$ cat src/rtl/floo_axis_noc_bridge_multichannel.sv
// floo_axis_noc_bridge_multichannel: round-robin mux of NoC flit channels onto one AXIS link and per-channel FIFO demux back.
// Optional saturating discard counter enabled by defining FLOO_AXIS_BRIDGE_DROP_CNT_EN.
module floo_axis_noc_bridge_multichannel #(
  parameter int NumChannels = 2,
  parameter int FlitDataWidth = 64,
  parameter int RxFifoDepth = 2,
  localparam int ChanIdxWidth = $clog2(NumChannels) > 1 ? $clog2(NumChannels) : 1,
  localparam int AxisDataWidth = ChanIdxWidth + FlitDataWidth
) (
  input  logic                                 clk_i,
  input  logic                                 rst_i,
  input  logic [NumChannels-1:0]               flit_in_valid_i,
  output logic [NumChannels-1:0]               flit_in_ready_o,
  input  logic [NumChannels*FlitDataWidth-1:0] flit_in_data_i,
  output logic [NumChannels-1:0]               flit_out_valid_o,
  input  logic [NumChannels-1:0]               flit_out_ready_i,
  output logic [NumChannels*FlitDataWidth-1:0] flit_out_data_o,
  output logic                                 axis_out_tvalid_o,
  input  logic                                 axis_out_tready_i,
  output logic [AxisDataWidth-1:0]             axis_out_tdata_o,
  input  logic                                 axis_in_tvalid_i,
  output logic                                 axis_in_tready_o,
  input  logic [AxisDataWidth-1:0]             axis_in_tdata_i,
  output logic [15:0]                          drop_cnt_o,
  output logic                                 drop_pulse_o
);
  localparam int PtrW = RxFifoDepth > 1 ? $clog2(RxFifoDepth) : 1;
  localparam int CntW = $clog2(RxFifoDepth + 1);
  typedef logic [ChanIdxWidth-1:0] idx_t;
  logic tx_valid;
  logic [AxisDataWidth-1:0] tx_data;
  idx_t rr_ptr;
  idx_t gnt;
  logic gnt_found;
  logic tx_can;
  logic tx_acc;
  always_comb begin
    gnt = '0;
    gnt_found = 1'b0;
    for (int i = 0; i < NumChannels; i++) begin
      if (!gnt_found && flit_in_valid_i[(int'(rr_ptr) + i) % NumChannels]) begin
        gnt = idx_t'((int'(rr_ptr) + i) % NumChannels);
        gnt_found = 1'b1;
      end
    end
  end
  assign tx_can = !tx_valid || axis_out_tready_i;
  assign tx_acc = !rst_i && tx_can && gnt_found;
  assign flit_in_ready_o = tx_acc ? NumChannels'(1) << gnt : '0;
  assign axis_out_tvalid_o = tx_valid && !rst_i;
  assign axis_out_tdata_o = tx_data;
  always_ff @(posedge clk_i) begin
    if (rst_i) begin
      tx_valid <= 1'b0;
      tx_data <= '0;
      rr_ptr <= '0;
    end else if (tx_can) begin
      tx_valid <= gnt_found;
      if (gnt_found) begin
        tx_data <= {gnt, flit_in_data_i[gnt*FlitDataWidth +: FlitDataWidth]};
        rr_ptr <= gnt == idx_t'(NumChannels - 1) ? '0 : gnt + 1'b1;
      end
    end
  end
  idx_t rx_idx;
  logic rx_idx_ok;
  logic rx_drop;
  logic drop_q;
  logic [NumChannels-1:0] fifo_full;
  logic [NumChannels-1:0] rx_push;
  logic [NumChannels-1:0] fifo_pop;
  assign rx_idx = axis_in_tdata_i[AxisDataWidth-1 -: ChanIdxWidth];
  assign rx_idx_ok = {1'b0, rx_idx} < (ChanIdxWidth + 1)'(NumChannels);
  // Only the addressed FIFO can stall the link; beats to nonexistent channels are always swallowed.
  assign axis_in_tready_o = !rst_i && (rx_idx_ok ? !fifo_full[rx_idx] : 1'b1);
  assign rx_drop = axis_in_tvalid_i && axis_in_tready_o && !rx_idx_ok;
  for (genvar c = 0; c < NumChannels; c++) begin : g_fifo
    logic [FlitDataWidth-1:0] mem [RxFifoDepth];
    logic [PtrW-1:0] wr_ptr;
    logic [PtrW-1:0] rd_ptr;
    logic [CntW-1:0] cnt;
    assign fifo_full[c] = cnt == CntW'(RxFifoDepth);
    assign rx_push[c] = axis_in_tvalid_i && axis_in_tready_o && rx_idx_ok && rx_idx == idx_t'(c);
    assign flit_out_valid_o[c] = !rst_i && cnt != '0;
    assign fifo_pop[c] = flit_out_valid_o[c] && flit_out_ready_i[c];
    assign flit_out_data_o[c*FlitDataWidth +: FlitDataWidth] = mem[rd_ptr];
    always_ff @(posedge clk_i) begin
      if (rx_push[c]) mem[wr_ptr] <= axis_in_tdata_i[FlitDataWidth-1:0];
    end
    always_ff @(posedge clk_i) begin
      if (rst_i) begin
        wr_ptr <= '0;
        rd_ptr <= '0;
        cnt <= '0;
      end else begin
        if (rx_push[c]) wr_ptr <= wr_ptr == PtrW'(RxFifoDepth - 1) ? '0 : wr_ptr + 1'b1;
        if (fifo_pop[c]) rd_ptr <= rd_ptr == PtrW'(RxFifoDepth - 1) ? '0 : rd_ptr + 1'b1;
        cnt <= cnt + CntW'(rx_push[c]) - CntW'(fifo_pop[c]);
      end
    end
  end
  always_ff @(posedge clk_i) begin
    drop_q <= !rst_i && rx_drop;
  end
  assign drop_pulse_o = drop_q && !rst_i;
`ifdef FLOO_AXIS_BRIDGE_DROP_CNT_EN
  logic [15:0] drop_cnt;
  always_ff @(posedge clk_i) begin
    if (rst_i) drop_cnt <= '0;
    else if (rx_drop && drop_cnt != 16'hFFFF) drop_cnt <= drop_cnt + 16'd1;
  end
  assign drop_cnt_o = drop_cnt;
`else
  assign drop_cnt_o = '0;
`endif
endmodule

$ cat config.mk
export PLATFORM = asap7
export DESIGN_NAME = floo_axis_noc_bridge_multichannel
export DESIGN_NICKNAME = d
export VERILOG_FILES = /design/src/rtl/floo_axis_noc_bridge_multichannel.sv
export SDC_FILE = /design/constraint.sdc
export NUM_CORES = 1
export LEC_CHECK = 0
export ABC_AREA = 1
export BUFFER_PORTS_ARGS = -buffer_cell BUFx2_ASAP7_75t_R
export CAP_MARGIN = 20
export CORE_UTILIZATION = 35
export CORNER = WC
export CTS_CLUSTER_DIAMETER = 8
export DETAILED_ROUTE_END_ITERATION = 10
export PLACE_DENSITY = 0.65
export SKIP_CTS_REPAIR_TIMING = 1
export SLEW_MARGIN = 15
export SYNTH_ARGS = -nofsm -noshare
export SYNTH_HDL_FRONTEND = slang
export SYNTH_SLANG_ARGS = --single-unit
$ cat constraint.sdc
# times in ps, capacitances in fF
create_clock -name clk_i -period 400 [get_ports clk_i]
set_input_delay 40 -clock clk_i [delete_from_list [all_inputs] [get_ports clk_i]]
set_output_delay 40 -clock clk_i [all_outputs]
set_load 5 [all_outputs]
==> results of run 1 <==
==> cell usage in the layout, fill, tap and decap left out, types with 5 or more instances in the layout <==
cell type and count:
BUFx12f 17, AND3x1 104, AO21x1 215, TIELOx1 17
BUFx10 5, BUFx2 838, OA21x2 89, BUFx16f 27
BUFx3 77, BUFx4f 10, XOR2x2 6, OAI21x1 81
INVx2 6, AO22x1 43, NOR2x2 21, NAND3x1 65
AOI21x1 7, NAND2x2 131, DFFHQNx1 329, INVx1 208
AOI22x1 21, NAND2x1 133, OAI22x1 12, NOR2x1 122
AND2x2 6, BUFx6f 84
==> per-layer routing <==
metal	vias up	part of all wire, %	GRT usage (%)
M7	-	0	0
M6	0	0.015	0
M5	2	3.7	2.10
M4	274	12	3.92
M3	1303	49	16.5
M2	10100	35	18.1
M1	7497	-	-
==> layout make-up <==
cell class | count | share of cell area [%]
flip-flops and latches | 333 | 29.3
tie cells | 17 | 0.224
inverters | 217 | 2.91
clock buffers | 33 | 2.66
multi-input cells | 1063 | 34.9
clock inverters | 15 | 1.37
repair buffers | 1034 | 26.6
well taps | 238 | 2.09
==> per-stage QoR <==
| stage | instances | setup TNS, ps |
|---|---|---|
| 6_report | 2950 | -12527 |
| 5_1_grt | 2950 | -18256 |
| 4_1_cts | 2404 | -13682 |
| 3_5_place_dp | 2356 | -6.09 |
| 3_3_place_gp | 2356 | 0 |
| 2_1_floorplan | 1773 | -1695 |
==> worst max-delay path: stages, from the launching register on <==
cell and delay [ps]:
DFFHQNx3 117, BUFx10 57, NAND2x1 38, OA21x2 41, BUFx2 44
==> cell families (layout without fill, tap and decap cells) <==
group,count (synthesis),count (layout),share of synthesized area (%)
AO/OA/AOI/OAI,468,468,20.9
AND/OR/NAND/NOR,589,589,27.6
flip-flops,333,333,41.8
XOR/XNOR,6,6,0.415
buffers and inverters,360,1299,9.19
other,1,17,0.0189
==> report_power, final <==
part	total, mW	internal [mW]	switching, mW	leakage (nW)
combinational	0.923	0.448	0.471	3040
sequential	1.14	1.04	0.0959	989
clock	0.735	0.393	0.342	231
==> registers in the layout, summed over array words and instances (netlist names), named ones only <==
name	count
g_fifo.mem	256
axis_out_tdata_o	65
g_fifo.cnt	4
g_fifo.rd_ptr	2
g_fifo.wr_ptr	2
rr_ptr	1
tx_valid	1
==> worst paths after layout <==
check                                                       start                                end  cells past startpoint
worst max register to register        g_fifo[1].cnt[1]$_SDFF_PP0_     g_fifo[1].mem[0][48]$_DFFE_PP_                     11
worst max-delay path                                         flop                flit_out_data_o[87]                      4
worst min register to register  axis_out_tdata_o[38]$_SDFFE_PP0P_  axis_out_tdata_o[38]$_SDFFE_PP0P_                      1
worst min-delay path                          flit_in_data_i[106]  axis_out_tdata_o[42]$_SDFFE_PP0P_                      5
==> flow_metrics.env, run 1 <==
export IMPL_synth_largest_area_cell="DFFHQNx1"
export IMPL_fp_dieW_um=27.7
export IMPL_crit_required_ps=360
export IMPL_cp_arrival_ps=476
export IMPL_fillers=2904
export IMPL_fin_nets=2893
export IMPL_seqCellArea_um2=97.2
export IMPL_setup_violations=300
export IMPL_antenna_left=0
export IMPL_finalInstanceArea_um2=332
export IMPL_ys_ff_latch=333
export IMPL_fp_dieArea_um2=770
export IMPL_routed_wl_mm=6.51
export IMPL_synth_cell_area_um2=232
export IMPL_clock_latency_ps=139
export IMPL_cap_violations=0
export IMPL_pre_cts_ws_ps=-1.81
export IMPL_cts_root_buf="BUFx8"
export IMPL_ff2ff_setup_slack_ps=-31
export IMPL_ys_seq_area_share_pct=41.8
export IMPL_pin_count=417
export IMPL_clk_pin_slew_ps=23
export IMPL_ys_types=25
export IMPL_multi_input_comb_area_um2=116
export IMPL_die_h_um=27.7
export IMPL_synth_most_common_cell="DFFHQNx1"
export IMPL_placed_area_um2=267
export IMPL_first_global_vias=15900
export IMPL_holdWs_ps=-9.14
export IMPL_cts_sinks=333
export IMPL_post_route_cells_drive_above_1_share_pct=49.9
export IMPL_hpwlAfterDp_mm=4.05
export IMPL_worstMarginPinSlew_ps=196
export IMPL_m3_length_mm=3.18
export IMPL_powerDensity_nw_per_um2=8430
export IMPL_hold_viol_final=10
export IMPL_fin_ws_ps=-116
export IMPL_grt_use_total_pct=8.29
export IMPL_synthFlopType="DFFHQNx1"
export IMPL_cp_start_kind="flop"
export IMPL_timing_fmax_mhz=1940
export IMPL_synthTopCellsByCount="DFFHQNx1 (333), AO21x1 (215), INVx1 (212), NAND2x1 (144), NOR2x1 (140)"
export IMPL_area_delta_synth_final_pct=42.9
export IMPL_cts_buffer_depth=3
export IMPL_p_total_mw=2.80
export IMPL_fin_util_pct=50.3
export IMPL_finalCritPeriodShare_pct=129
export IMPL_dr_wl_m4_um=780
export IMPL_fin_skew_ps=16.2
export IMPL_m2_length_mm=2.30
export IMPL_coreArea_um2=659
export IMPL_cts_tree="done"
export IMPL_ctsHtreeMaxLevel=1
export IMPL_violations="negative hold slack, negative setup slack"
export IMPL_via_per_inst=6.52
export IMPL_grt_pass1_wl_mm=8.28
export IMPL_rsz0062_at_grt="yes"
export IMPL_ys_async_sr_fraction_pct=0
export IMPL_numCtsBuffers=26
export IMPL_grt_overflow=0
export IMPL_outcome="finished with violations"
export IMPL_io_buffer_count=399
export IMPL_synth_area_leaders="DFFHQNx1 (42%), AO21x1 (8.1%), NAND2x2 (7.5%)"
export IMPL_start_util_pct=35.2
export IMPL_cp_end_kind="output port"
export IMPL_crit_fanout=48
export IMPL_gp_congestion=0.561
export IMPL_vias=19200
export IMPL_leakage_nw=4260
export IMPL_netlist_instances=1757
export IMPL_firstDrtPassIters=4
export IMPL_row_count=95
export IMPL_avgSynthCellArea_um2=0.132
export IMPL_hold_class="input port to flop"
export IMPL_slew_limit_headroom_pct=38.7
export IMPL_irDropWorstVdd_mv=4.21
export IMPL_drc=0
export IMPL_num_antenna_cells=0
export IMPL_period_needed_ps=516
export IMPL_drtIter0Drc=271
export IMPL_crit_type="flop to output port"
export IMPL_avgRoutedWirePerCell_um=2.21
export IMPL_grt_max_degree=74
export IMPL_synth_top_area_share_pct=41.8
export IMPL_ys_warn_count=1
export IMPL_slew_violations=0
No activity file was read; power rests on OpenSTA's default activity.
==> run 2, diff against run 1 <==
--- a/config.mk
+++ b/config.mk
@@ -12,7 +12,10 @@
 export CORNER = WC
 export CTS_CLUSTER_DIAMETER = 8
 export DETAILED_ROUTE_END_ITERATION = 10
+export GPL_TIMING_DRIVEN = 0
+export MAX_ROUTING_LAYER = M5
 export PLACE_DENSITY = 0.65
+export SETUP_SLACK_MARGIN = 50.0
 export SKIP_CTS_REPAIR_TIMING = 1
 export SLEW_MARGIN = 15
 export SYNTH_ARGS = -nofsm -noshare
==> flow_metrics.env, run 2 (synthesis gave the netlist of run 1 again) <==
export IMPL_antenna_left=0
export IMPL_grt_max_degree=21
export IMPL_drc=0
export IMPL_leakage_nw=4320
export IMPL_pin_count=417
export IMPL_period_needed_ps=474
export IMPL_coreArea_um2=659
export IMPL_rsz0062_at_grt="yes"
export IMPL_firstDrtPassIters=4
export IMPL_irDropWorstVdd_mv=4.13
export IMPL_gp_congestion=0.639
export IMPL_start_util_pct=35.2
export IMPL_grt_overflow=0
export IMPL_ctsHtreeMaxLevel=1
export IMPL_num_antenna_cells=0
export IMPL_hpwlAfterDp_mm=4.69
export IMPL_cts_root_buf="BUFx8"
export IMPL_avgRoutedWirePerCell_um=2.32
export IMPL_worstMarginPinSlew_ps=206
export IMPL_grt_pass1_wl_mm=8.96
export IMPL_slew_limit_headroom_pct=35.7
export IMPL_final_cell_mix="BUFx2 (921), DFFHQNx1 (333), AO21x1 (215)"
export IMPL_row_count=95
export IMPL_numCtsBuffers=28
export IMPL_pre_cts_ws_ps=-67.7
export IMPL_clock_latency_ps=143
export IMPL_routed_wl_mm=6.93
export IMPL_setup_violations=371
export IMPL_regMostFlops="g_fifo.mem"
export IMPL_die_h_um=27.7
export IMPL_powerDensity_nw_per_um2=8500
export IMPL_post_route_cells_drive_above_1_share_pct=51.3
export IMPL_crit_fanout=10
export IMPL_holdWs_ps=-17.3
export IMPL_instances_no_fill=2988
export IMPL_area_delta_synth_final_pct=44.2
export IMPL_fin_nets=2931
export IMPL_placed_cells=2410
export IMPL_cp_arrival_ps=434
export IMPL_crit_required_ps=360
export IMPL_vias=19300
export IMPL_fin_skew_ps=17.9
export IMPL_fp_dieW_um=27.7
export IMPL_outcome="finished with violations"
export IMPL_crit_type="flop to output port"
export IMPL_cap_violations=0
export IMPL_fin_util_pct=50.8
export IMPL_io_buffer_count=399
export IMPL_finalCritPeriodShare_pct=118
export IMPL_mostFrequentLayoutCell="BUFx2"
export IMPL_hold_class="input port to flop"
export IMPL_violations="negative hold slack, negative setup slack"
export IMPL_first_global_vias=16100
export IMPL_cts_tree="done"
export IMPL_fp_dieArea_um2=770
export IMPL_fin_ws_ps=-73.6
export IMPL_slew_violations=0
export IMPL_grt_use_total_pct=12.0
export IMPL_drtIter0Drc=256
export IMPL_clk_pin_slew_ps=24
export IMPL_cts_sinks=333
export IMPL_via_per_inst=6.47
export IMPL_cp_start_kind="flop"
export IMPL_cts_buffer_depth=3
export IMPL_hold_viol_final=12
export IMPL_timing_fmax_mhz=2110
export IMPL_largest_reg_flops=256
export IMPL_cp_end_kind="output port"
run 2: cell types whose count changed in the layout (fill, tap and decap cells not counted), sizes merged:
cell / delta
BUF: +37
INV: +3
CKINVDC: -2
run 2: final timing paths:
check / from / endpoint / slack [ps] / depth (start not counted)
setup / recovery: flop / flit_out_data_o[58] / -74 / 5
hold / removal: rst_i / axis_out_tdata_o[45]$_SDFFE_PP0P_ / -17 / 3
setup reg to reg: g_fifo[1].cnt[0]$_SDFF_PP0_ / g_fifo[1].mem[1][28]$_DFFE_PP_ / -60 / 10
hold reg to reg: axis_out_tdata_o[27]$_SDFFE_PP0P_ / axis_out_tdata_o[27]$_SDFFE_PP0P_ / 77 / 1
run 2: critical path, cell delays in order, from the launching register on:
cell,delay [ps]
DFFHQNx1,88
BUFx6f,48
BUFx6f,43
NOR2x1,21
AO21x1,39
BUFx2,46
run 2: power by group:
group / switching, mW / internal [mW] / total, mW / leakage [nW]
Sequential: 0.103 / 1.04 / 1.15 / 985
Combinational: 0.473 / 0.456 / 0.932 / 3100
Clock: 0.349 / 0.417 / 0.767 / 243
run 2: cell type report:
class	instances	area [um^2]
tie	17	0.744
multi-input combinational	1063	117
sequential	333	97.1
tap	238	6.94
inverter	217	9.65
timing repair buffer	927	72.0
clock buffer	34	9.40
fill	2973	325
buffer	143	17.7
clock inverter	16	4.08
run 2: stage by stage:
step	TNS [ps]	instance area (um^2)	power (mW)	hold slack [ps]
after global routing	-24294	335	2.92	-23.2
after floorplan	-1595	239	1.78	44.8
final	-17249	335	2.84	-17.3
after detailed placement	-9199	275	1.98	74.9
after global placement	-8848	275	1.97	74.3
after CTS	-28243	289	2.73	-86.1
run 2: metal layers:
| layer | vias up | routed length (um) | share of wire, % | track usage (%) |
|---|---|---|---|---|
| M7 | - | 0 | 0 | - |
| M2 | 10300 | 2500 | 36 | 20.4 |
| M4 | 265 | 701 | 10 | 4.02 |
| M5 | 0 | 271 | 3.9 | 2.38 |
| M6 | 0 | 0 | 0 | - |
| M1 | 7576 | - | - | - |
| M3 | 1216 | 3460 | 50 | 18.3 |
==> run 3, diff against run 2 <==
--- a/config.mk
+++ b/config.mk
@@ -14,7 +14,7 @@
 export DETAILED_ROUTE_END_ITERATION = 10
 export GPL_TIMING_DRIVEN = 0
 export MAX_ROUTING_LAYER = M5
-export PLACE_DENSITY = 0.65
+export PLACE_DENSITY = 0.63
 export SETUP_SLACK_MARGIN = 50.0
 export SKIP_CTS_REPAIR_TIMING = 1
 export SLEW_MARGIN = 15
==> constraint.sdc (replaced) <==
# times in ps, capacitances in fF
create_clock -name clk_i -period 450 [get_ports clk_i]
set_input_delay 45 -clock clk_i [delete_from_list [all_inputs] [get_ports clk_i]]
set_output_delay 45 -clock clk_i [all_outputs]
set_load 5 [all_outputs]
==> flow_metrics.env, run 3 (synthesis gave the netlist of run 1 again) <==
export IMPL_crit_family="buffers and inverters"
export IMPL_cp_start_kind="flop"
export IMPL_routed_wl_mm=6.81
export IMPL_ctsHtreeMaxLevel=1
export IMPL_critical_path_buf_inv_count=3
export IMPL_numCtsBuffers=30
export IMPL_crit_type="flop to output port"
export IMPL_cp_slowest_cell="DFFHQNx1"
export IMPL_worstMarginPinSlew_ps=165
export IMPL_leakage_nw=4300
export IMPL_fin_nets=2935
export IMPL_avgRoutedWirePerCell_um=2.27
export IMPL_first_global_vias=16000
export IMPL_cts_buffer_depth=3
export IMPL_pin_count=417
export IMPL_firstDrtPassIters=4
export IMPL_start_util_pct=35.2
export IMPL_finalSetupTns_ps=-2897
export IMPL_hold_viol_final=10
export IMPL_rsz0062_at_grt="yes"
export IMPL_timing_fmax_mhz=2060
export IMPL_clock_latency_ps=145
export IMPL_fin_ws_ps=-34.4
export IMPL_crit_chain="BUFx6f, BUFx4f, OA21x2, BUFx2"
export IMPL_pre_cts_ws_ps=-43.7
export IMPL_cts_sinks=333
export IMPL_fin_skew_ps=17.0
export IMPL_powerDensity_nw_per_um2=7820
export IMPL_placed_cells=2410
export IMPL_io_buffer_count=399
export IMPL_grt_pass1_wl_mm=8.89
export IMPL_cpPeakStageDelay_ps=106
export IMPL_instances_no_fill=2996
export IMPL_slew_violations=0
export IMPL_slew_limit_headroom_pct=48.4
export IMPL_regMostFlops="g_fifo.mem"
export IMPL_finalCritPeriodShare_pct=108
export IMPL_drc=0
export IMPL_hpwlAfterDp_mm=4.60
export IMPL_fp_dieW_um=27.7
export IMPL_mostFrequentLayoutCell="BUFx2"
export IMPL_antenna_left=0
export IMPL_violations="negative hold slack, negative setup slack"
export IMPL_cp_end_kind="output port"
export IMPL_clk_pin_slew_ps=22
export IMPL_setup_violations=145
export IMPL_num_antenna_cells=0
export IMPL_cts_tree="done"
export IMPL_drtIter0Drc=227
export IMPL_rr_endpoint="g_fifo[1].mem[1][54]$_DFFE_PP_"
export IMPL_min_from="flit_in_data_i[87]"
export IMPL_holdWs_ps=-12.4
export IMPL_fp_dieArea_um2=770
export IMPL_period_needed_ps=484
export IMPL_crit_required_ps=405
export IMPL_hold_path_end="axis_out_tdata_o[23]$_SDFFE_PP0P_"
export IMPL_cts_root_buf="BUFx8"
export IMPL_final_cell_mix="BUFx2 (906), DFFHQNx1 (333), AO21x1 (215)"
export IMPL_rr_worst_depth=10
export IMPL_irDropWorstVdd_mv=4.01
export IMPL_cp_arrival_ps=439
export IMPL_top_usage_layer="M2"
export IMPL_crit_fanout=10
export IMPL_crit_cells=4
export IMPL_vias=19200
export IMPL_row_count=95
export IMPL_die_h_um=27.7
export IMPL_largest_reg_flops=256
export IMPL_grt_use_total_pct=11.8
export IMPL_grt_overflow=0
export IMPL_timing_rr_start="g_fifo[1].cnt[0]$_SDFF_PP0_"
export IMPL_fin_util_pct=50.5
export IMPL_m3_usage_pct=17.5
export IMPL_coreArea_um2=659
export IMPL_hold_class="input port to flop"
export IMPL_via_per_inst=6.41
export IMPL_gp_congestion=0.640
export IMPL_grt_use_m2_pct=20.4
export IMPL_area_delta_synth_final_pct=43.6
export IMPL_cap_violations=0
export IMPL_grt_max_degree=22
export IMPL_post_route_cells_drive_above_1_share_pct=49.7
export IMPL_holdPathStages=5
export IMPL_outcome="finished with violations"
export IMPL_ff2ff_setup_slack_ps=-3
export IMPL_m4_usage_pct=4.22
[run 3: worst max path at each step]
stage | end | slack (ps) | start
floorplan | g_fifo[1].mem[1][10]$_DFFE_PP_ | 22 | g_fifo[0].cnt[0]$_SDFF_PP0_
finish | flit_out_data_o[78] | -34 | flop
detailed placement | g_fifo[0].mem[0][33]$_DFFE_PP_ | -44 | g_fifo[0].cnt[0]$_SDFF_PP0_
global placement | g_fifo[0].mem[0][33]$_DFFE_PP_ | -41 | g_fifo[0].cnt[0]$_SDFF_PP0_
CTS | flit_in_ready_o[0] | -128 | tx_valid$_SDFFE_PP0P_
global route | flit_out_data_o[78] | -55 | flop
[run 3: where the power goes]
group	switching (mW)	internal [mW]
clock	0.333	0.456
sequential	0.0799	0.926
combinational	0.418	0.389
[run 3: area by class of cell]
class | instances | area, um^2
clock buffer | 38 | 11.4
tap | 238 | 6.94
tie | 17 | 0.744
sequential | 333 | 97.1
buffer | 143 | 16.4
inverter | 217 | 9.65
clock inverter | 18 | 4.75
multi-input combinational | 1063 | 114
fill | 3072 | 326
timing repair buffer | 929 | 72.0
[run 3: metal layers]
layer / part of all wire, % / routed length (um) / vias to the layer above
M1: - / - / 7588
M2: 37 / 2550 / 10200
M3: 48 / 3300 / 1193
M4: 10 / 706 / 258
M5: 3.8 / 258 / 0
M6: 0 / 0 / 0
M7: 0 / 0 / -
[run 3: stage by stage]
stage | instance area (um^2) | total power [mW] | hold slack [ps]
floorplan | 233 | 1.55 | 49.8
global placement | 269 | 1.72 | 77.0
detailed placement | 269 | 1.73 | 77.0
CTS | 285 | 2.51 | -78.9
global route | 333 | 2.68 | -20.2
finish | 333 | 2.61 | -12.4
[run 3: tightest hold or removal path, delay by kind of cell]
kind                   cells  cell delay, ps
AOI/OAI and AO/OA          2              31
buffers and inverters      3              77
